This run uses the IHP SG13G2 PDK with a modified .lib file. The gates' delay, capacitance and power values were changed, so the results differ from those of the original IHP SG13G2. The other PDK files (.lef, .gds, wire RC) are unchanged.

**src/rtl/rr_burst_scheduler.sv**
```systemverilog
// Purpose : round-robin owner of one shared downstream burst port across NUM_REQ requesters.
// Latency : grant 1 cycle after the first req_valid; back-to-back bursts hand off with no idle cycle.
// Backpres: res_ready is passed to the owner's req_ready only; owner req_valid low stalls without losing the grant.
//
// Ports:
//   clk, rst_n          rising-edge clock, async active-low reset
//   req_valid[i]        requester i beat valid, held for the whole burst
//   req_len[i]          requester i burst length minus 1, sampled at grant
//   req_ready[i]        requester i beat accept (only the owner can see it high)
//   res_valid/res_ready downstream beat handshake
//   res_id              index of the current owner
//   res_last            current beat is the last of the burst
//   busy                a burst is in progress
module rr_burst_scheduler #(
   parameter int NUM_REQ = 4,
   parameter int LEN_W   = 4,
   parameter int ID_W    = $clog2(NUM_REQ)
) (
   input  logic                            clk,
   input  logic                            rst_n,
   input  logic [NUM_REQ-1:0]              req_valid,
   input  logic [NUM_REQ-1:0][LEN_W-1:0]   req_len,
   output logic [NUM_REQ-1:0]              req_ready,
   output logic                            res_valid,
   output logic [ID_W-1:0]                 res_id,
   output logic                            res_last,
   input  logic                            res_ready,
   output logic                            busy
);

   typedef enum logic [0:0] {IDLE = 1'b0, BURST = 1'b1} state_e;

   state_e            state_q,    state_d;
   logic [ID_W-1:0]   owner_q,    owner_d;
   logic [LEN_W-1:0]  beat_cnt_q, beat_cnt_d;
   logic [ID_W-1:0]   last_ptr_q, last_ptr_d;

   // Shared arbiter. In IDLE it rotates from last_ptr; during a burst it is
   // only consumed on the last beat, where the owner acts as the pointer and
   // is itself masked out so a different requester gets the handoff.
   logic [ID_W-1:0]    arb_ptr;
   logic [NUM_REQ-1:0] arb_mask;
   logic [ID_W-1:0]    arb_win;
   logic               arb_any;
   logic               beat_acc;

   always_comb begin
      int idx;
      idx      = 0;
      arb_ptr  = (state_q == BURST) ? owner_q : last_ptr_q;
      arb_mask = req_valid;
      if (state_q == BURST) begin
         arb_mask[owner_q] = 1'b0;
      end
      arb_any = 1'b0;
      arb_win = '0;
      // Walk from the farthest candidate to the nearest so the nearest
      // valid requester after the pointer is the one that sticks.
      for (int k = NUM_REQ; k >= 1; k--) begin
         idx = int'(arb_ptr) + k;
         if (idx >= NUM_REQ) begin
            idx = idx - NUM_REQ;
         end
         if (arb_mask[idx]) begin
            arb_any = 1'b1;
            arb_win = ID_W'(idx);
         end
      end
   end

   assign beat_acc = (state_q == BURST) && req_valid[owner_q] && res_ready;

   always_comb begin
      state_d    = state_q;
      owner_d    = owner_q;
      beat_cnt_d = beat_cnt_q;
      last_ptr_d = last_ptr_q;
      req_ready  = '0;
      res_valid  = 1'b0;
      res_id     = '0;
      res_last   = 1'b0;
      busy       = 1'b0;
      case (state_q)
         IDLE: begin
            if (arb_any) begin
               owner_d    = arb_win;
               beat_cnt_d = req_len[arb_win];
               state_d    = BURST;
            end
         end
         BURST: begin
            busy               = 1'b1;
            res_id             = owner_q;
            res_valid          = req_valid[owner_q];
            res_last           = (beat_cnt_q == '0);
            req_ready[owner_q] = res_ready;
            if (beat_acc) begin
               if (beat_cnt_q != '0) begin
                  beat_cnt_d = beat_cnt_q - 1'b1;
               end else begin
                  last_ptr_d = owner_q;
                  if (arb_any) begin
                     owner_d    = arb_win;
                     beat_cnt_d = req_len[arb_win];
                  end else begin
                     state_d = IDLE;
                  end
               end
            end
         end
         default: state_d = IDLE;
      endcase
   end

   always_ff @(posedge clk or negedge rst_n) begin
      if (!rst_n) begin
         state_q    <= IDLE;
         owner_q    <= '0;
         beat_cnt_q <= '0;
         last_ptr_q <= ID_W'(NUM_REQ - 1);
      end else begin
         state_q    <= state_d;
         owner_q    <= owner_d;
         beat_cnt_q <= beat_cnt_d;
         last_ptr_q <= last_ptr_d;
      end
   end

   a_ready_onehot0: assert property (@(posedge clk) disable iff (!rst_n) $onehot0(req_ready));
   a_valid_in_burst: assert property (@(posedge clk) disable iff (!rst_n) res_valid |-> (state_q == BURST));

endmodule
```
**config.mk**
```make
export PLATFORM = ihp-sg13g2
export DESIGN_NAME = rr_burst_scheduler
export DESIGN_NICKNAME = d
export VERILOG_FILES = /design/src/rtl/rr_burst_scheduler.sv
export SDC_FILE = /design/constraint.sdc
export NUM_CORES = 1
export LEC_CHECK = 0
export BUFFER_PORTS_ARGS = -buffer_cell sg13g2_buf_2
export CORE_AREA = 18 18 81 84
export CTS_CLUSTER_SIZE = 7
export DETAILED_ROUTE_END_ITERATION = 10
export DIE_AREA = 0 0 99 102
export GPL_ROUTABILITY_DRIVEN = 0
export LIB_FILES = /design/modified/sg13g2_stdcell_typ_1p20V_25C.lib
export PLACE_DENSITY = 0.68
export SYNTH_ARGS = -nofsm -noshare
export SYNTH_HDL_FRONTEND = slang
export SYNTH_SLANG_ARGS = --single-unit
```
**constraint.sdc**
```tcl
create_clock -name clk -period 5.4 [get_ports clk]
set_input_delay 0 -clock clk [delete_from_list [all_inputs] [get_ports clk]]
set_output_delay 0 -clock clk [all_outputs]
set_load 0.005 [all_outputs]
```
**ihp-sg13g2_excerpts/config.mk**
```make
# Some lines of ihp-sg13g2/config.mk
# A value set with ?= is a default, which the design's own settings replace.
export DONT_USE_CELLS += \
sg13g2_lgcp_1 \
sg13g2_sighold \
sg13g2_slgcp_1 \
sg13g2_dfrbp_2
export MIN_ROUTING_LAYER    ?= Metal2
export MAX_ROUTING_LAYER    ?= Metal5
```
**ihp-sg13g2_excerpts/tech.lef**
```lef
# Some lines of ihp-sg13g2/lef/sg13g2_tech.lef
LAYER Metal2
  TYPE ROUTING ;
  DIRECTION VERTICAL ;
  PITCH 0.48 ;
  WIDTH 0.20 ;
END Metal2
LAYER Metal3
  TYPE ROUTING ;
  DIRECTION HORIZONTAL ;
  PITCH 0.42 ;
  WIDTH 0.20 ;
END Metal3
LAYER Metal4
  TYPE ROUTING ;
  DIRECTION VERTICAL ;
  PITCH 0.48 ;
  WIDTH 0.20 ;
END Metal4
LAYER Metal5
  TYPE ROUTING ;
  DIRECTION HORIZONTAL ;
  PITCH 0.42 ;
  WIDTH 0.20 ;
END Metal5
# Some lines of ihp-sg13g2/lef/sg13g2_stdcell.lef
SITE CoreSite
  CLASS CORE ;
  SIZE 0.48 BY 3.78 ;
END CoreSite
```
**ihp-sg13g2_excerpts/setRC.tcl**
```tcl
# Some lines of ihp-sg13g2/setRC.tcl
# Resistance in kohm and capacitance in pF, per um of wire. Final timing uses extracted values instead.
set_layer_rc -layer Metal2 -resistance 2.53519E-03 -capacitance 1.69121E-04
set_layer_rc -layer Metal3 -resistance 1.54329E-03 -capacitance 1.82832E-04
set_layer_rc -layer Metal4 -resistance 6.31424E-04 -capacitance 1.66454E-04
set_layer_rc -layer Metal5 -resistance 6.84051E-04 -capacitance 8.57431E-05
set_wire_rc -signal -resistance 2.07259E-03 -capacitance 1.73072E-04
set_wire_rc -clock -resistance 2.48603E-03 -capacitance 1.44812E-04
```
**ihp-sg13g2_excerpts/modified/cells.lib**
```liberty
/* modified .lib (not the original values) */
/* An excerpt, not the whole library; the values are the modified ones that the flow read. It holds,
   for a selection of cell families, the type with the most instances after synthesis (run 1). It
   also covers part of the worst setup path after synthesis (run 1). Delay tables are given for some
   arcs of that path, cut to the rows and columns near its slews and loads. Where several tables fit
   an arc's edges, the slowest sets its delay; tables that set no delay on this path are left out.
   The other tables are samples, cut to their first index points. Everything else is left out. */
/* /design/modified/sg13g2_stdcell_typ_1p20V_25C.lib (modified) */
library (sg13g2_stdcell_typ_1p20V_25C) {
  delay_model : table_lookup;
  capacitive_load_unit (1,pf);
  leakage_power_unit : "1pW";
  time_unit : "1ns";
  voltage_unit : "1V";
  nom_voltage : 1.2;
  power_lut_template (POWER_7x7ds1) {
    variable_1 : input_transition_time;
    variable_2 : total_output_net_capacitance;
  }
  lu_table_template (TIMING_DELAY_7x7ds1) {
    variable_1 : input_net_transition;
    variable_2 : total_output_net_capacitance;
  }
  power_lut_template (passive_POWER_7x1ds1) {
    variable_1 : input_transition_time;
  }
  cell (sg13g2_a221oi_1) {
    area : 14.5152;
    pin (Y) {
      direction : "output";
      function : "!((A1*A2)+(B1*B2)+C1)";
      timing () {
        related_pin : "A2";
        timing_sense : negative_unate;
        timing_type : combinational;
        when : "(A1 * B1 * !B2 * !C1)";
        cell_rise (TIMING_DELAY_7x7ds1) {
          index_1 ("0.0186, 0.0966");
          index_2 ("0.001, 0.0234");
          values ( \
            "0.173187, 0.464687", \
            "0.217376, 0.510712" \
          );
        }
      }
    }
    pin (A1) {
      direction : "input";
      capacitance : 0.00323354;
    }
    pin (A2) {
      direction : "input";
      capacitance : 0.00327269;
    }
    pin (B1) {
      direction : "input";
      capacitance : 0.00318774;
    }
    pin (B2) {
      direction : "input";
      capacitance : 0.00329244;
    }
    pin (C1) {
      direction : "input";
      capacitance : 0.00311293;
    }
  }
  cell (sg13g2_a22oi_1) {
    area : 10.8486;
    cell_leakage_power : 326.333;
    pin (Y) {
      direction : "output";
      function : "!((A1*A2)+(B1*B2))";
    }
    pin (A1) {
      direction : "input";
      capacitance : 0.00338293;
    }
    pin (A2) {
      direction : "input";
      capacitance : 0.0033743;
    }
    pin (B1) {
      direction : "input";
      capacitance : 0.00331128;
    }
    pin (B2) {
      direction : "input";
      capacitance : 0.00328678;
    }
  }
  cell (sg13g2_and2_1) {
    area : 9.072;
    pin (X) {
      direction : "output";
      function : "(A*B)";
      timing () {
        related_pin : "A";
        timing_sense : positive_unate;
        timing_type : combinational;
        cell_rise (TIMING_DELAY_7x7ds1) {
          index_1 ("0.0966, 0.174");
          index_2 ("0.001, 0.0234");
          values ( \
            "0.103412, 0.176657", \
            "0.125592, 0.199705" \
          );
        }
      }
    }
    pin (A) {
      direction : "input";
      capacitance : 0.00289852;
    }
    pin (B) {
      direction : "input";
      capacitance : 0.00289118;
    }
  }
  cell (sg13g2_and3_1) {
    area : 12.7008;
    cell_leakage_power : 224.393;
    pin (X) {
      direction : "output";
      function : "(A*B*C)";
    }
    pin (A) {
      direction : "input";
      capacitance : 0.00289072;
    }
    pin (B) {
      direction : "input";
      capacitance : 0.00286643;
    }
    pin (C) {
      direction : "input";
      capacitance : 0.00287563;
    }
  }
  cell (sg13g2_buf_4) {
    area : 14.5152;
    pin (X) {
      direction : "output";
      function : "A";
      timing () {
        related_pin : "A";
        timing_sense : positive_unate;
        timing_type : combinational;
        cell_rise (TIMING_DELAY_7x7ds1) {
          index_1 ("0.0966, 0.174");
          index_2 ("0.001, 0.0936");
          values ( \
            "0.129446, 0.217757", \
            "0.163379, 0.254534" \
          );
        }
      }
    }
    pin (A) {
      direction : "input";
      capacitance : 0.00444258;
    }
  }
  cell (sg13g2_buf_8) {
    area : 23.5872;
    cell_leakage_power : 852.009;
    pin (X) {
      direction : "output";
      function : "A";
    }
    pin (A) {
      direction : "input";
      capacitance : 0.0102789;
    }
  }
  cell (sg13g2_dfrbpq_1) {
    area : 48.9888;
    cell_leakage_power : 760.669;
    pin (Q) {
      direction : "output";
      function : "IQ";
      timing () {
        related_pin : "CLK";
        timing_sense : non_unate;
        timing_type : rising_edge;
        cell_rise (TIMING_DELAY_7x7ds1) {
          index_1 ("0.0186, 0.0966");
          index_2 ("0.001, 0.0234");
          values ( \
            "0.164128, 0.232634", \
            "0.203577, 0.272687" \
          );
        }
      }
    }
    pin (CLK) {
      direction : "input";
      capacitance : 0.00265889;
      internal_power () {
        rise_power (passive_POWER_7x1ds1) {
          index_1 ("0.0186, 0.0966");
          values ( \
            "0.0115991, 0.0111935" \
          );
        }
      }
    }
    pin (D) {
      direction : "input";
      capacitance : 0.00136284;
    }
    pin (RESET_B) {
      direction : "input";
      capacitance : 0.00488319;
    }
    ff (IQ,IQN) {
      clear : "RESET_B'";
      clocked_on : "CLK";
      next_state : "D";
    }
  }
  cell (sg13g2_inv_1) {
    area : 5.4432;
    cell_leakage_power : 105.215;
    pin (Y) {
      direction : "output";
      function : "!(A)";
      timing () {
        related_pin : "A";
        timing_sense : negative_unate;
        timing_type : combinational;
        cell_rise (TIMING_DELAY_7x7ds1) {
          index_1 ("0.0186, 0.0966, 0.174");
          index_2 ("0.001, 0.0234");
          values ( \
            "0.0215929, 0.0891417", \
            "0.0418251, 0.133748", \
            "0.0519323, 0.169082" \
          );
        }
      }
    }
    pin (A) {
      direction : "input";
      capacitance : 0.00329757;
    }
  }
  cell (sg13g2_mux2_1) {
    area : 18.144;
    cell_leakage_power : 433.557;
    pin (X) {
      direction : "output";
      function : "(!S*A0)+(S*A1)";
      timing () {
        related_pin : "S";
        timing_sense : negative_unate;
        timing_type : combinational;
        when : "(A0 * !A1)";
        cell_fall (TIMING_DELAY_7x7ds1) {
          index_1 ("0.0186, 0.0966");
          index_2 ("0.001, 0.0234");
          values ( \
            "0.15524, 0.229246", \
            "0.192631, 0.266557" \
          );
        }
      }
      internal_power () {
        related_pin : "S";
        rise_power (POWER_7x7ds1) {
          index_1 ("0.0186, 0.0966, 0.174");
          index_2 ("0.001, 0.0234");
          values ( \
            "0.0135244, 0.0140915", \
            "0.0133883, 0.0139266", \
            "0.0133418, 0.0137746" \
          );
        }
      }
    }
    pin (A0) {
      direction : "input";
      capacitance : 0.00361472;
    }
    pin (A1) {
      direction : "input";
      capacitance : 0.00374999;
    }
    pin (S) {
      direction : "input";
      capacitance : 0.0065654;
    }
  }
  cell (sg13g2_nand3_1) {
    area : 9.072;
    cell_leakage_power : 150.83;
    pin (Y) {
      direction : "output";
      function : "!(A*B*C)";
      timing () {
        related_pin : "A";
        timing_sense : negative_unate;
        timing_type : combinational;
        cell_rise (TIMING_DELAY_7x7ds1) {
          index_1 ("0.0186, 0.0966");
          index_2 ("0.001, 0.0234");
          values ( \
            "0.026131, 0.0911749", \
            "0.0502801, 0.135015" \
          );
        }
      }
      internal_power () {
        related_pin : "C";
        rise_power (POWER_7x7ds1) {
          index_1 ("0.0186, 0.0966");
          index_2 ("0.001, 0.0234, 0.039");
          values ( \
            "0.00339942, 0.00341665, 0.00335939", \
            "0.00309254, 0.00326243, 0.00325405" \
          );
        }
      }
    }
    pin (A) {
      direction : "input";
      capacitance : 0.00319654;
    }
    pin (B) {
      direction : "input";
      capacitance : 0.00334053;
    }
    pin (C) {
      direction : "input";
      capacitance : 0.00330688;
    }
  }
  cell (sg13g2_nor2_1) {
    area : 7.2576;
    cell_leakage_power : 214.772;
    pin (Y) {
      direction : "output";
      function : "!(A+B)";
      timing () {
        related_pin : "B";
        timing_sense : negative_unate;
        timing_type : combinational;
        cell_fall (TIMING_DELAY_7x7ds1) {
          index_1 ("0.0186, 0.0966, 0.174");
          index_2 ("0.001, 0.0234, 0.039");
          values ( \
            "0.0351019, 0.117985, 0.173138", \
            "0.0691144, 0.19165, 0.251506", \
            "0.0872698, 0.246651, 0.317101" \
          );
        }
      }
    }
    pin (A) {
      direction : "input";
      capacitance : 0.00279743;
    }
    pin (B) {
      direction : "input";
      capacitance : 0.00268554;
    }
  }
  cell (sg13g2_o21ai_1) {
    area : 9.072;
    cell_leakage_power : 252.014;
    pin (Y) {
      direction : "output";
      function : "!((A1+A2)*B1)";
      timing () {
        related_pin : "A1";
        timing_sense : negative_unate;
        timing_type : combinational;
        cell_rise (TIMING_DELAY_7x7ds1) {
          index_1 ("0.0186, 0.0966, 0.174");
          index_2 ("0.001, 0.0234, 0.039");
          values ( \
            "0.0842203, 0.28177, 0.41704", \
            "0.120139, 0.3226, 0.458227", \
            "0.143494, 0.357544, 0.493667" \
          );
        }
      }
    }
    pin (A1) {
      direction : "input";
      capacitance : 0.00357384;
    }
    pin (A2) {
      direction : "input";
      capacitance : 0.00354104;
    }
    pin (B1) {
      direction : "input";
      capacitance : 0.00340221;
    }
  }
  cell (sg13g2_or4_1) {
    area : 14.5152;
    cell_leakage_power : 246.977;
    pin (X) {
      direction : "output";
      function : "(A+B+C+D)";
      timing () {
        related_pin : "A";
        timing_sense : positive_unate;
        timing_type : combinational;
        cell_rise (TIMING_DELAY_7x7ds1) {
          index_1 ("0.0186, 0.0966, 0.174");
          index_2 ("0.001, 0.0234, 0.039");
          values ( \
            "0.106054, 0.21539, 0.28476", \
            "0.173689, 0.282785, 0.352179", \
            "0.220426, 0.331462, 0.400603" \
          );
        }
      }
    }
    pin (A) {
      direction : "input";
      capacitance : 0.00245846;
    }
    pin (B) {
      direction : "input";
      capacitance : 0.00237229;
    }
    pin (C) {
      direction : "input";
      capacitance : 0.00234117;
    }
    pin (D) {
      direction : "input";
      capacitance : 0.00226318;
    }
  }
  cell (sg13g2_xor2_1) {
    area : 14.5152;
    cell_leakage_power : 258.744;
    pin (X) {
      direction : "output";
      function : "(A^B)";
      timing () {
        related_pin : "A";
        timing_sense : non_unate;
        timing_type : combinational;
        cell_rise (TIMING_DELAY_7x7ds1) {
          index_1 ("0.0186, 0.0966");
          index_2 ("0.001, 0.0234, 0.039");
          values ( \
            "0.0698842, 0.226894, 0.334429", \
            "0.103934, 0.266283, 0.374168" \
          );
        }
      }
    }
    pin (A) {
      direction : "input";
      capacitance : 0.00528565;
    }
    pin (B) {
      direction : "input";
      capacitance : 0.00472476;
    }
  }
}
```
Results with the modified .lib:
# ---- The excerpt's cells in the synthesized netlist (run 1)
# lib_cell count total_area_um2
set synth_cells_by_type {}
lappend synth_cells_by_type {nand3_1 13 117.9}
lappend synth_cells_by_type {o21ai_1 12 108.9}
lappend synth_cells_by_type {nor2_1 12 87.1}
lappend synth_cells_by_type {dfrbpq_1 9 440.9}
lappend synth_cells_by_type {mux2_1 7 127.0}
lappend synth_cells_by_type {inv_1 7 38.1}
lappend synth_cells_by_type {a22oi_1 6 65.1}
lappend synth_cells_by_type {or4_1 3 43.5}
lappend synth_cells_by_type {buf_8 2 47.2}
lappend synth_cells_by_type {and3_1 2 25.4}
lappend synth_cells_by_type {and2_1 2 18.1}
lappend synth_cells_by_type {a221oi_1 1 14.5}
lappend synth_cells_by_type {buf_4 1 14.5}
lappend synth_cells_by_type {xor2_1 1 14.5}
lappend synth_cells_by_type {{types not in the excerpt (17)} 46 538.9}
lappend synth_cells_by_type {{all cells} 124 1701.7}

# ---- Cell delays on the worst setup path before layout (run 1)
# No wires, ideal clock.
dict set report synth_launch {
  path_kind {flip-flop to flip-flop}
  launch_clk_at_ns 0.0000
}
# lib_cell arc edge_in_out in_slew_ns load_cap_pF cell_delay_ns out_arrival_ns
set synth_arcs {}
lappend synth_arcs {dfrbpq_1 {CLK -> Q} {rise -> rise} 0.0000 0.0154 0.1988 0.1988}
lappend synth_arcs {buf_8 {A -> X} {rise -> rise} 0.0762 0.0314 0.1102 0.3091}
lappend synth_arcs {buf_1 {A -> X} {rise -> rise} 0.0363 0.0316 0.1679 0.4770}
lappend synth_arcs {and2_1 {A -> X} {rise -> rise} 0.1574 0.0062 0.1380 0.6149}
lappend synth_arcs {nor2_1 {B -> Y} {rise -> fall} 0.0453 0.0030 0.0554 0.6703}
lappend synth_arcs {a21o_1 {A2 -> X} {fall -> fall} 0.0422 0.0081 0.1906 0.8610}
lappend synth_arcs {nor2_1 {B -> Y} {fall -> rise} 0.0625 0.0046 0.1135 0.9744}
lappend synth_arcs {buf_4 {A -> X} {rise -> rise} 0.1033 0.0488 0.1781 1.1526}
lappend synth_arcs {mux2_1 {S -> X} {rise -> fall} 0.0767 0.0032 0.1904 1.3430}
lappend synth_arcs {a221oi_1 {A2 -> Y} {fall -> rise} 0.0396 0.0028 0.2080 1.5510}
lappend synth_arcs {nor2_1 {B -> Y} {rise -> fall} 0.1552 0.0014 0.0854 1.6363}
dict set report synth_capture {
  t_arrival_ns 1.6363
  required_ns 5.2619
  slack_ns 3.6256
}

Results with the modified .lib:
==> results.txt, run 1 <==
status: complete, no violations
vias in the first global route: 1053
Clk pin slew, worst setup/hold paths: 0.06 ns
Worst Skew: 0.000907 ns
TritonCTS clock tree: done
Arr. time, crit path: 2.68 ns
Die Y-Extent: 102 um
Area growth, synth to finish: 16.5%
Seq. cell area: 441 um^2
fraction of layout cells with a size suffix above 1: 0.244
post-CTS sizing: 0
Final #Nets: 184
crit path time final: 2.63 ns
power per cell area: 239 mW/mm^2
Crit. End Element: flop
Worst R2R Path Depth: 10
final instance area: 0.00198 mm^2
CTS max path bufs: 2
type of the most critical hold path: input port to asynchronous set/reset pin
H-tree Lvls: 1
average cell area after synthesis: 13.7 um^2
hold_buf cts: 0
core area: 0.00401 mm^2
largest family of logic cells by synthesized area: simple AND/OR/NAND/NOR gates
Area after DPL: 0.00195 mm^2
RR Startpoint: owner_q[0]
Tap Cells: 0
Leak: 0.181 uW
Post-Route WL: 3900 um
#FFs+latches synth: 9
multi-input logic area: 0.00113 mm^2
Syn Inst Count: 124
post-synth cell types: 31
CP most frequent cell: nor2_1
# IOs: 32
initial core utilization: 0.424
Tot GR Track Use: 0.0552
Worst-Skew Late Latency: 0.18 ns
Final Max Slew Viols: 0
critical path peak fanout: 8
diode count: 0
Max VDD drop: 2.46 mV
TritonRoute pass-1 iters: 4
Tightest Pin Transition: 0.782 ns
syn_nets: 147
Synth Cell Area: 0.00170 mm^2
first-pass GRT wire length: 6390 um
kind of critical path: flop to flop
xor/xnor cell area share of the yosys netlist: 0.00853
port buffer count: 31
most frequent cells in the layout: 34 x buf_2, 13 x nand2_1, 13 x nand3_1, 12 x nor2_1, 12 x o21ai_1
Max-slew headroom: 0.688
register area share after synthesis: 0.259
FF-to-FF setup slack: 2.77 ns
CP cell instances: buf_1 > nand2_1 > inv_1 > o21ai_1 > and3_1 > a21o_1 > nor2_1 > mux2_1 > a221oi_1 > nor2_1
simple-gate area share of the yosys netlist: 0.347
setup bufs post-CTS: 0
endpoints failing hold: 0
final hold slack: 0.0504 ns
Die ar.: 0.0101 mm^2
end of the worst register-to-register path: beat_cnt_q[2]
row count: 17
setup tns final: 0 ns
vias: 986
remaining global-route overflow: 0
Peak Freq: 381 MHz
post-route ant nets: 0
compound-cell area share of the yosys netlist: 0.147
Critical Path Start Type: flop
final worst slack: 2.77 ns
DP HPWL: 3220 um
max_cap viols: 0
DRC: 0
Final setup viols: 0
RSZ-0062 raised after global routing: false
initial antenna violation count: 0
CTS buffer count: 3
worst path bufs/invs: 2
dpl ws: 2.83 ns
clock root cell: buf_2
CP top delay family: simple AND/OR/NAND/NOR gates
FILL cells: 262
DIE WIDTH: 99 um
WP data required: 5.46 ns
largest net degree at the start of global routing: 9
slowest stage cell, crit path: nor2_1
yosys warns: 1
final period utilization: 0.486
Via density: 6.16
largest stage delay on the critical path: 0.63 ns
1st-iter DRT viols: 53
wire per inst: 24.4 um
mux contribution to synthesized area: 0.164
max-fanout violation count: 0
CTS sink cnt: 9
leading cell type in the layout, fill and taps excluded: buf_2
==> metal layers <==
layer,share of wire,GRT usage,up-vias,wire length [um]
Metal1,-,-,526,-
Metal2,0.54,0.141,445,2130
Metal3,0.44,0.0855,15,1700
Metal5,0,0,-,0
Metal4,0.018,0,0,72
==> stage by stage <==
step / cells / utilization / total power [uW]
finish: 160 / 0.495 / 475
global route: 160 / 0.495 / 506
CTS: 160 / 0.495 / 475
detailed placement: 156 / 0.486 / 441
global placement: 156 / 0.486 / 436
floorplan: 124 / - / 388
==> power by group <==
group          switching, uW  internal (uW)
registers               27.7            134
clock network           14.1           18.9
logic                    114            166
==> cells in the mapped netlist <==
master / number / area share
a21o_1: 2 / 0.015
a21oi_1: 4 / 0.021
a221oi_1: 1 / 0.0085
a22oi_1: 6 / 0.038
and2_1: 2 / 0.011
and3_1: 2 / 0.015
buf_1: 1 / 0.0043
buf_2: 1 / 0.0053
buf_4: 1 / 0.0085
buf_8: 2 / 0.028
dfrbpq_1: 9 / 0.26
inv_1: 7 / 0.022
inv_4: 1 / 0.0064
mux2_1: 7 / 0.075
mux4_1: 4 / 0.090
nand2_1: 13 / 0.055
nand2_2: 1 / 0.0064
nand2b_1: 5 / 0.027
nand3_1: 13 / 0.069
nand3b_1: 2 / 0.015
nor2_1: 12 / 0.051
nor2_2: 2 / 0.013
nor2b_1: 1 / 0.0053
nor2b_2: 1 / 0.0075
nor3_1: 3 / 0.016
nor4_1: 1 / 0.0064
o21ai_1: 12 / 0.064
or2_1: 3 / 0.016
or3_1: 1 / 0.0075
or4_1: 3 / 0.026
xor2_1: 1 / 0.0085
==> worst register-to-register path, stage by stage, from the launching register on <==
cell	delay [ns]
dfrbpq_1	0.25
buf_1	0.26
nand2_1	0.19
inv_1	0.10
o21ai_1	0.10
and3_1	0.13
a21o_1	0.19
nor2_1	0.63
mux2_1	0.33
a221oi_1	0.23
nor2_1	0.09
==> area by class of cell <==
class | count | share of cell area
multi-input combinational | 102 | 0.572
inverter | 8 | 0.0247
timing repair buffer | 37 | 0.164
clock buffer | 4 | 0.0174
sequential | 9 | 0.222
==> logic make-up after synthesis <==
logic type,after synthesis
mux,11
simple gates,65
flops,9
xor+xnor,1
buf+inv,13
compound gates,25
==> worst max-delay path by stage <==
stage,startpoint,cells past startpoint,slack (ns),endpoint
after floorplan,state_q,10,3.63,beat_cnt_q[2]
after global placement,state_q,9,2.90,beat_cnt_q[2]
after detailed placement,owner_q[0],10,2.83,beat_cnt_q[2]
after CTS,owner_q[0],10,2.80,beat_cnt_q[2]
after global routing,owner_q[0],10,2.53,beat_cnt_q[2]
final,owner_q[0],10,2.77,beat_cnt_q[2]
==> flip-flops by register name (all words and copies together), names as in the netlist <==
register,count
owner_q,2
beat_cnt_q,4
last_ptr_q,2
state_q,1
Note: power is estimated with default switching activity, not from simulation.
==> run 2, diff against run 1 <==
--- a/config.mk
+++ b/config.mk
@@ -5,14 +5,14 @@
 export SDC_FILE = /design/constraint.sdc
 export NUM_CORES = 1
 export LEC_CHECK = 0
+export ABC_AREA = 1
 export BUFFER_PORTS_ARGS = -buffer_cell sg13g2_buf_2
-export CORE_AREA = 18 18 81 84
+export CORE_UTILIZATION = 45
 export CTS_CLUSTER_SIZE = 7
 export DETAILED_ROUTE_END_ITERATION = 10
-export DIE_AREA = 0 0 99 102
 export GPL_ROUTABILITY_DRIVEN = 0
 export LIB_FILES = /design/modified/sg13g2_stdcell_typ_1p20V_25C.lib
-export PLACE_DENSITY = 0.68
+export PLACE_DENSITY = 0.72
 export SYNTH_ARGS = -nofsm -noshare
 export SYNTH_HDL_FRONTEND = slang
 export SYNTH_SLANG_ARGS = --single-unit
==> constraint.sdc (replaced) <==
create_clock -name clk -period 2.2 [get_ports clk]
set_input_delay 0 -clock clk [delete_from_list [all_inputs] [get_ports clk]]
set_output_delay 0 -clock clk [all_outputs]
set_load 0.005 [all_outputs]
Results with the modified .lib:
==> results.txt, run 2 <==
Crit. End Element: flop (unchanged)
power per cell area: 631 mW/mm^2 (was 239 mW/mm^2)
CP cell instances: buf_2 > nand2_1 > nand2_2 > xnor2_1 > nand2_1 > nand2_1 > inv_1 > nand2_2 > nand2_1 > nand2_1 > nand2_2 > buf_2 > inv_4 > nand2_1 > nand3_1 > nand3_1 > nand2b_1 > nand2_1 > nand2_1 (was buf_1 > nand2_1 > inv_1 > o21ai_1 > and3_1 > a21o_1 > nor2_1 > mux2_1 > a221oi_1 > nor2_1)
final instance area: 0.00210 mm^2 (was 0.00198 mm^2)
CTS max path bufs: 2 (unchanged)
DP HPWL: 3200 um (was 3220 um)
post-synth cell types: 18 (was 31)
largest net degree at the start of global routing: 9 (unchanged)
Arr. time, crit path: 2.05 ns (was 2.68 ns)
Tap Cells: 0 (unchanged)
Leak: 0.150 uW (was 0.181 uW)
Reg with most FFs: beat_cnt_q (unchanged)
initial core utilization: 0.469 (was 0.424)
final hold slack: 0.0152 ns (was 0.0504 ns)
status: complete, no violations (unchanged)
WP data required: 2.28 ns (was 5.46 ns)
Final setup viols: 0 (unchanged)
core area: 0.00377 mm^2 (was 0.00401 mm^2)
worst path bufs/invs: 4 (was 2)
Die Y-Extent: 97.7 um (was 102 um)
largest stage delay on the critical path: 0.27 ns (was 0.63 ns)
switching pwr: 568 uW (was 156 uW)
max_cap viols: 0 (unchanged)
DRC: 0 (unchanged)
Synth area leaders: dfrbpq_1 25%, nand2_1 23%, nand3_1 13% (was dfrbpq_1 26%, mux4_1 9.0%, mux2_1 7.5%)
max FFs per register: 4 (unchanged)
remaining global-route overflow: 0 (unchanged)
Internal Pwr Total: 759 uW (was 319 uW)
max-fanout violation count: 0 (unchanged)
Clk pin slew, worst setup/hold paths: 0.07 ns (was 0.06 ns)
Worst R2R Path Depth: 19 (was 10)
CTS sink cnt: 9 (unchanged)
syn_nets: 195 (was 147)
Final #Nets: 235 (was 184)
Yosys top cell area share: 0.249 (was 0.259)
final period utilization: 0.897 (was 0.486)
count leader, synth: nand2_1
Area growth, synth to finish: 18.9% (was 16.5%)
RR Startpoint: state_q (was owner_q[0])
switching portion of total power: 0.428 (was 0.329)
#FFs+latches synth: 9 (unchanged)
Die ar.: 0.00955 mm^2 (was 0.0101 mm^2)
FF-to-FF setup slack: 0.23 ns (was 2.77 ns)
first-pass GRT wire length: 6420 um (was 6390 um)
Final Max Slew Viols: 0 (unchanged)
TritonCTS clock tree: done (unchanged)
CTS buffer count: 3 (unchanged)
Tightest Pin Transition: 0.379 ns (was 0.782 ns)
end of the worst register-to-register path: beat_cnt_q[2] (unchanged)
Via density: 5.55 (was 6.16)
Main synth FF type: dfrbpq_1 (unchanged)
fraction of layout cells with a size suffix above 1: 0.242 (was 0.244)
clock root cell: buf_2 (unchanged)
register area share after synthesis: 0.249 (was 0.259)
endpoints failing hold: 0 (unchanged)
clock share of power: 0.066 (was 0.070)
vias in the first global route: 1123 (was 1053)
initial antenna violation count: 0 (unchanged)
crit path time final: 1.97 ns (was 2.63 ns)
CP most frequent cell: nand2_1 (was nor2_1)
CP top delay family: simple AND/OR/NAND/NOR gates (unchanged)
DIE WIDTH: 97.7 um (was 99 um)
Max-slew headroom: 0.849 (was 0.688)
Area after DPL: 0.00206 mm^2 (was 0.00195 mm^2)
post-route ant nets: 0 (unchanged)
Final Util: 0.557 (was 0.495)
row count: 16 (was 17)
setup tns final: 0 ns (unchanged)
Tot GR Track Use: 0.0608 (was 0.0552)
critical path peak fanout: 8 (unchanged)
post-synth top area cell: dfrbpq_1 (unchanged)
most common library cells after synthesis: 55 x nand2_1, 28 x inv_1, 26 x nand3_1 (was 13 x nand2_1, 13 x nand3_1, 12 x nor2_1, 12 x o21ai_1, 9 x dfrbpq_1)
kind of critical path: flop to flop (unchanged)
Worst-Skew Late Latency: 0.20 ns (was 0.18 ns)
share of power burned in registers: 0.285 (was 0.340)
slowest stage cell, crit path: dfrbpq_2 (was nor2_1)
average cell area after synthesis: 10.3 um^2 (was 13.7 um^2)
vias: 1172 (was 986)
top flop regs: beat_cnt_q x4, last_ptr_q x2, owner_q x2 (unchanged)
yosys warns: 1 (unchanged)
Synth Cell Area: 0.00177 mm^2 (was 0.00170 mm^2)
1st-iter DRT viols: 61 (was 53)
RSZ-0062 raised after global routing: false (unchanged)
worst setup path start: state_q (was owner_q[0])
H-tree Lvls: 1 (unchanged)
TritonRoute pass-1 iters: 4 (unchanged)
port buffer count: 31 (unchanged)
# IOs: 32 (unchanged)
Post-Route WL: 3910 um (was 3900 um)
Peak Freq: 507 MHz (was 381 MHz)
Syn Inst Count: 172 (was 124)
wire per inst: 18.5 um (was 24.4 um)
Max VDD drop: 20.7 mV (was 2.46 mV)
Worst Skew: 0.00329 ns (was 0.000907 ns)
diode count: 0 (unchanged)
type of the most critical hold path: input port to asynchronous set/reset pin (unchanged)
Critical Path Start Type: flop (unchanged)
most frequent cells in the layout: 55 x nand2_1, 36 x buf_2, 28 x inv_1, 26 x nand3_1, 14 x o21ai_1 (was 34 x buf_2, 13 x nand2_1, 13 x nand3_1, 12 x nor2_1, 12 x o21ai_1)
combinational power share: 0.649 (was 0.591)
leading cell type in the layout, fill and taps excluded: nand2_1 (was buf_2)
run 2: cell count changes after synthesis, moves of 4 or more:
cell      change
nor2_1        -8
nand2_2       +9
a22oi_1       -6
inv_1        +21
nand2b_1      +6
nand2_1      +42
mux2_1        -7
nand3_1      +13
mux4_1        -4
run 2: power groups by stage:
stage | registers [uW] | logic [uW] | clock network (uW)
after floorplan | 373 | 640 | 0
after global placement | 381 | 827 | 0
after detailed placement | 383 | 844 | 0
after CTS | 378 | 848 | 88.0
after global routing | 385 | 965 | 97.4
final | 378 | 862 | 87.5
run 2: what timing repair did:
item	in CTS	in global routing
setup buffers	0	1
hold buffers	0	0
endpoints found under the setup margin	0	4
gates resized for setup	0	2
run 2: cell families (layout without fill, tap and decap cells):
kind of cell / count (synthesis) / in the layout / synth area share
flip-flops: 9 / 9 / 0.249
XOR/XNOR: 3 / 3 / 0.0246
AND/OR/NAND/NOR: 110 / 110 / 0.517
AO/OA/AOI/OAI: 17 / 17 / 0.0892
buffers and inverters: 33 / 72 / 0.120
run 2: through the flow:
stage | setup WS, ns | std cells | total power, uW
finish | 0.227 | 211 | 1330
global placement | 0.205 | 206 | 1210
global route | 0.00544 | 211 | 1450
floorplan | 0.595 | 172 | 1010
detailed placement | 0.0764 | 206 | 1230
CTS | 0.0422 | 210 | 1310
run 2: worst max-delay path by stage:
| stage | cells after the start | endpoint |
|---|---|---|
| 3_3_place_gp | 17 | beat_cnt_q[2] |
| 5_1_grt | 19 | beat_cnt_q[0] |
| 6_report | 19 | beat_cnt_q[2] |
| 3_5_place_dp | 17 | beat_cnt_q[2] |
| 2_1_floorplan | 17 | beat_cnt_q[1] |
| 4_1_cts | 17 | beat_cnt_q[2] |
run 2: area by class of cell:
type                       instances  area [um^2]
clock buffer                       4         34.5
fill                             253         1670
multi-input combinational        130         1120
inverter                          32          189
sequential                         9          443
timing repair buffer              36          321
run 2: routing by layer:
metal	GRT usage	routed length, um	up-vias
Metal4	0.00210	151	0
Metal2	0.152	1900	524
Metal5	0	0	-
Metal3	0.0964	1860	27
Metal1	-	-	621
==> run 3, diff against run 2 <==
--- a/config.mk
+++ b/config.mk
@@ -7,12 +7,13 @@
 export LEC_CHECK = 0
 export ABC_AREA = 1
 export BUFFER_PORTS_ARGS = -buffer_cell sg13g2_buf_2
+export CORE_MARGIN = 22
 export CORE_UTILIZATION = 45
 export CTS_CLUSTER_SIZE = 7
 export DETAILED_ROUTE_END_ITERATION = 10
 export GPL_ROUTABILITY_DRIVEN = 0
 export LIB_FILES = /design/modified/sg13g2_stdcell_typ_1p20V_25C.lib
-export PLACE_DENSITY = 0.72
+export PLACE_DENSITY_LB_ADDON = 0.3
 export SYNTH_ARGS = -nofsm -noshare
 export SYNTH_HDL_FRONTEND = slang
 export SYNTH_SLANG_ARGS = --single-unit
Results with the modified .lib:
==> results.txt, run 3 (synthesis gave the netlist of run 2 again) <==
Area growth, synth to finish: 19.6% (was 18.9%)
Worst Skew: 0.00810 ns (was 0.00329 ns)
leading cell type in the layout, fill and taps excluded: nand2_1 (unchanged)
port buffer count: 31 (unchanged)
FILL cells: 224 (was 253)
Max-slew headroom: 0.850 (was 0.849)
most frequent cells in the layout: 55 x nand2_1, 35 x buf_2, 28 x inv_1, 26 x nand3_1, 14 x o21ai_1 (was 55 x nand2_1, 36 x buf_2, 28 x inv_1, 26 x nand3_1, 14 x o21ai_1)
row count: 16 (unchanged)
initial core utilization: 0.469 (unchanged)
Via density: 5.26 (was 5.55)
Tot GR Track Use: 0.0527 (was 0.0608)
DP HPWL: 3340 um (was 3200 um)
first-pass GRT wire length: 6720 um (was 6420 um)
Final Max Slew Viols: 0 (unchanged)
Tap Cells: 0 (unchanged)
post-route ant nets: 0 (unchanged)
largest net degree at the start of global routing: 9 (unchanged)
type of the most critical hold path: input port to flop (was input port to asynchronous set/reset pin)
status: complete, no violations (unchanged)
WP data required: 2.27 ns (was 2.28 ns)
Clk pin slew, worst setup/hold paths: 0.07 ns (about the same)
Worst-Skew Late Latency: 0.19 ns (was 0.20 ns)
initial antenna violation count: 0 (unchanged)
Critical Path Start Type: flop (unchanged)
core area: 0.00377 mm^2 (unchanged)
TritonRoute pass-1 iters: 4 (unchanged)
Peak Freq: 517 MHz (was 507 MHz)
Leak: 0.157 uW (was 0.150 uW)
Max VDD drop: 7.35 mV (was 20.7 mV)
fraction of layout cells with a size suffix above 1: 0.231 (was 0.242)
max-fanout violation count: 0 (unchanged)
clock root cell: buf_2 (unchanged)
# IOs: 32 (unchanged)
CTS max path bufs: 2 (unchanged)
Reg with most FFs: beat_cnt_q (unchanged)
CTS buffer count: 3 (unchanged)
Arr. time, crit path: 2.00 ns (was 2.05 ns)
Post-Route WL: 3950 um (was 3910 um)
power per cell area: 622 mW/mm^2 (was 631 mW/mm^2)
CTS sink cnt: 9 (unchanged)
setup tns final: 0 ns (unchanged)
max_cap viols: 0 (unchanged)
Final #Nets: 236 (was 235)
Final setup viols: 0 (unchanged)
top flop regs: beat_cnt_q x4, last_ptr_q x2, owner_q x2 (unchanged)
remaining global-route overflow: 0 (unchanged)
critical path peak fanout: 8 (unchanged)
Tightest Pin Transition: 0.376 ns (was 0.379 ns)
1st-iter DRT viols: 31 (was 61)
DRC: 0 (unchanged)
H-tree Lvls: 1 (unchanged)
wire per inst: 18.6 um (was 18.5 um)
DIE WIDTH: 107 um (was 97.7 um)
TritonCTS clock tree: done (unchanged)
RSZ-0062 raised after global routing: false (unchanged)
Pwr Total: 1320 uW (was 1330 uW)
final period utilization: 0.879 (was 0.897)
vias in the first global route: 1170 (was 1123)
vias: 1116 (was 1172)
Crit. End Element: flop (unchanged)
endpoints failing hold: 0 (unchanged)
max FFs per register: 4 (unchanged)
diode count: 0 (unchanged)
Die Y-Extent: 107 um (was 97.7 um)
Die ar.: 0.0114 mm^2 (was 0.00955 mm^2)
kind of critical path: flop to flop (unchanged)
crit path time final: 1.93 ns (was 1.97 ns)
## run 3: cell count changes in the layout (fill, tap and decap cells not counted), sizes merged
cell	delta
dlygate4sd3	+1
## run 3: timing repair
item | in CTS | in global routing
hold buffers | 0 | 1
endpoints found under the hold margin | 0 | 1
gates resized for setup | 0 | 1
setup endpoints to repair | 0 | 3
setup buffers | 0 | 0
## run 3: worst max-delay path: stages, from the launching register on
cell,delay [ns]
dfrbpq_1,0.32
buf_1,0.18
nand3_1,0.13
nand2_1,0.06
nand2_1,0.08
nand3_1,0.06
nand2_1,0.08
nand2_2,0.05
nand3_1,0.19
nand2_2,0.10
buf_2,0.17
nand2_1,0.07
nand3_1,0.05
nand3_1,0.12
nand2b_1,0.07
nand2_1,0.05
nand2_1,0.04
## run 3: layout make-up
cell class / instances / area, um^2 / share of cell area
Multi-Input combinational cell: 130 / 1120 / 0.527
Timing Repair Buffer: 37 / 336 / 0.159
Clock buffer: 4 / 34.5 / 0.0163
Sequential cell: 9 / 441 / 0.208
Inverter: 32 / 189 / 0.0892
## run 3: per-layer routing
metal	routed length, um	track usage	vias to the layer above	part of all wire
Metal1	-	-	621	-
Metal2	2130	0.135	477	0.54
Metal3	1770	0.0829	18	0.45
Metal4	57	0	0	0.014
Metal5	0	0	-	0
## run 3: metrics by stage
| stage | utilization | worst slack, ns | hold slack (ns) | area (um^2) | std cells |
|---|---|---|---|---|---|
| floorplan | - | 0.595 | 0.0657 | 1770 | 172 |
| global placement | 0.547 | 0.311 | 0.214 | 2060 | 207 |
| detailed placement | 0.547 | 0.218 | 0.215 | 2060 | 207 |
| CTS | 0.556 | 0.171 | 0.00321 | 2100 | 211 |
| global route | 0.561 | 0.0393 | 0.214 | 2120 | 212 |
| finish | 0.561 | 0.267 | 0.210 | 2120 | 212 |
## run 3: power by group
| part | total [uW] | internal, uW | switching, uW |
|---|---|---|---|
| clock | 83.0 | 46.6 | 36.4 |
| combinational | 852 | 385 | 467 |
| sequential | 381 | 326 | 54.9 |
| total | 1320 | 757 | 558 |
## run 3: path summary, 6_finish.rpt
kind                               startpoint       endpoint  slack (ns)  cells past startpoint
worst max-delay path                  state_q  beat_cnt_q[2]        0.27                     16
worst min-delay path                res_ready  last_ptr_q[1]        0.21                      5
worst max register to register        state_q  beat_cnt_q[2]        0.27                     16
worst min register to register  beat_cnt_q[3]  beat_cnt_q[3]        0.34                      2
max in group asynchronous               rst_n     owner_q[1]        1.47                      3
min in group asynchronous               rst_n  beat_cnt_q[2]        0.43                      2
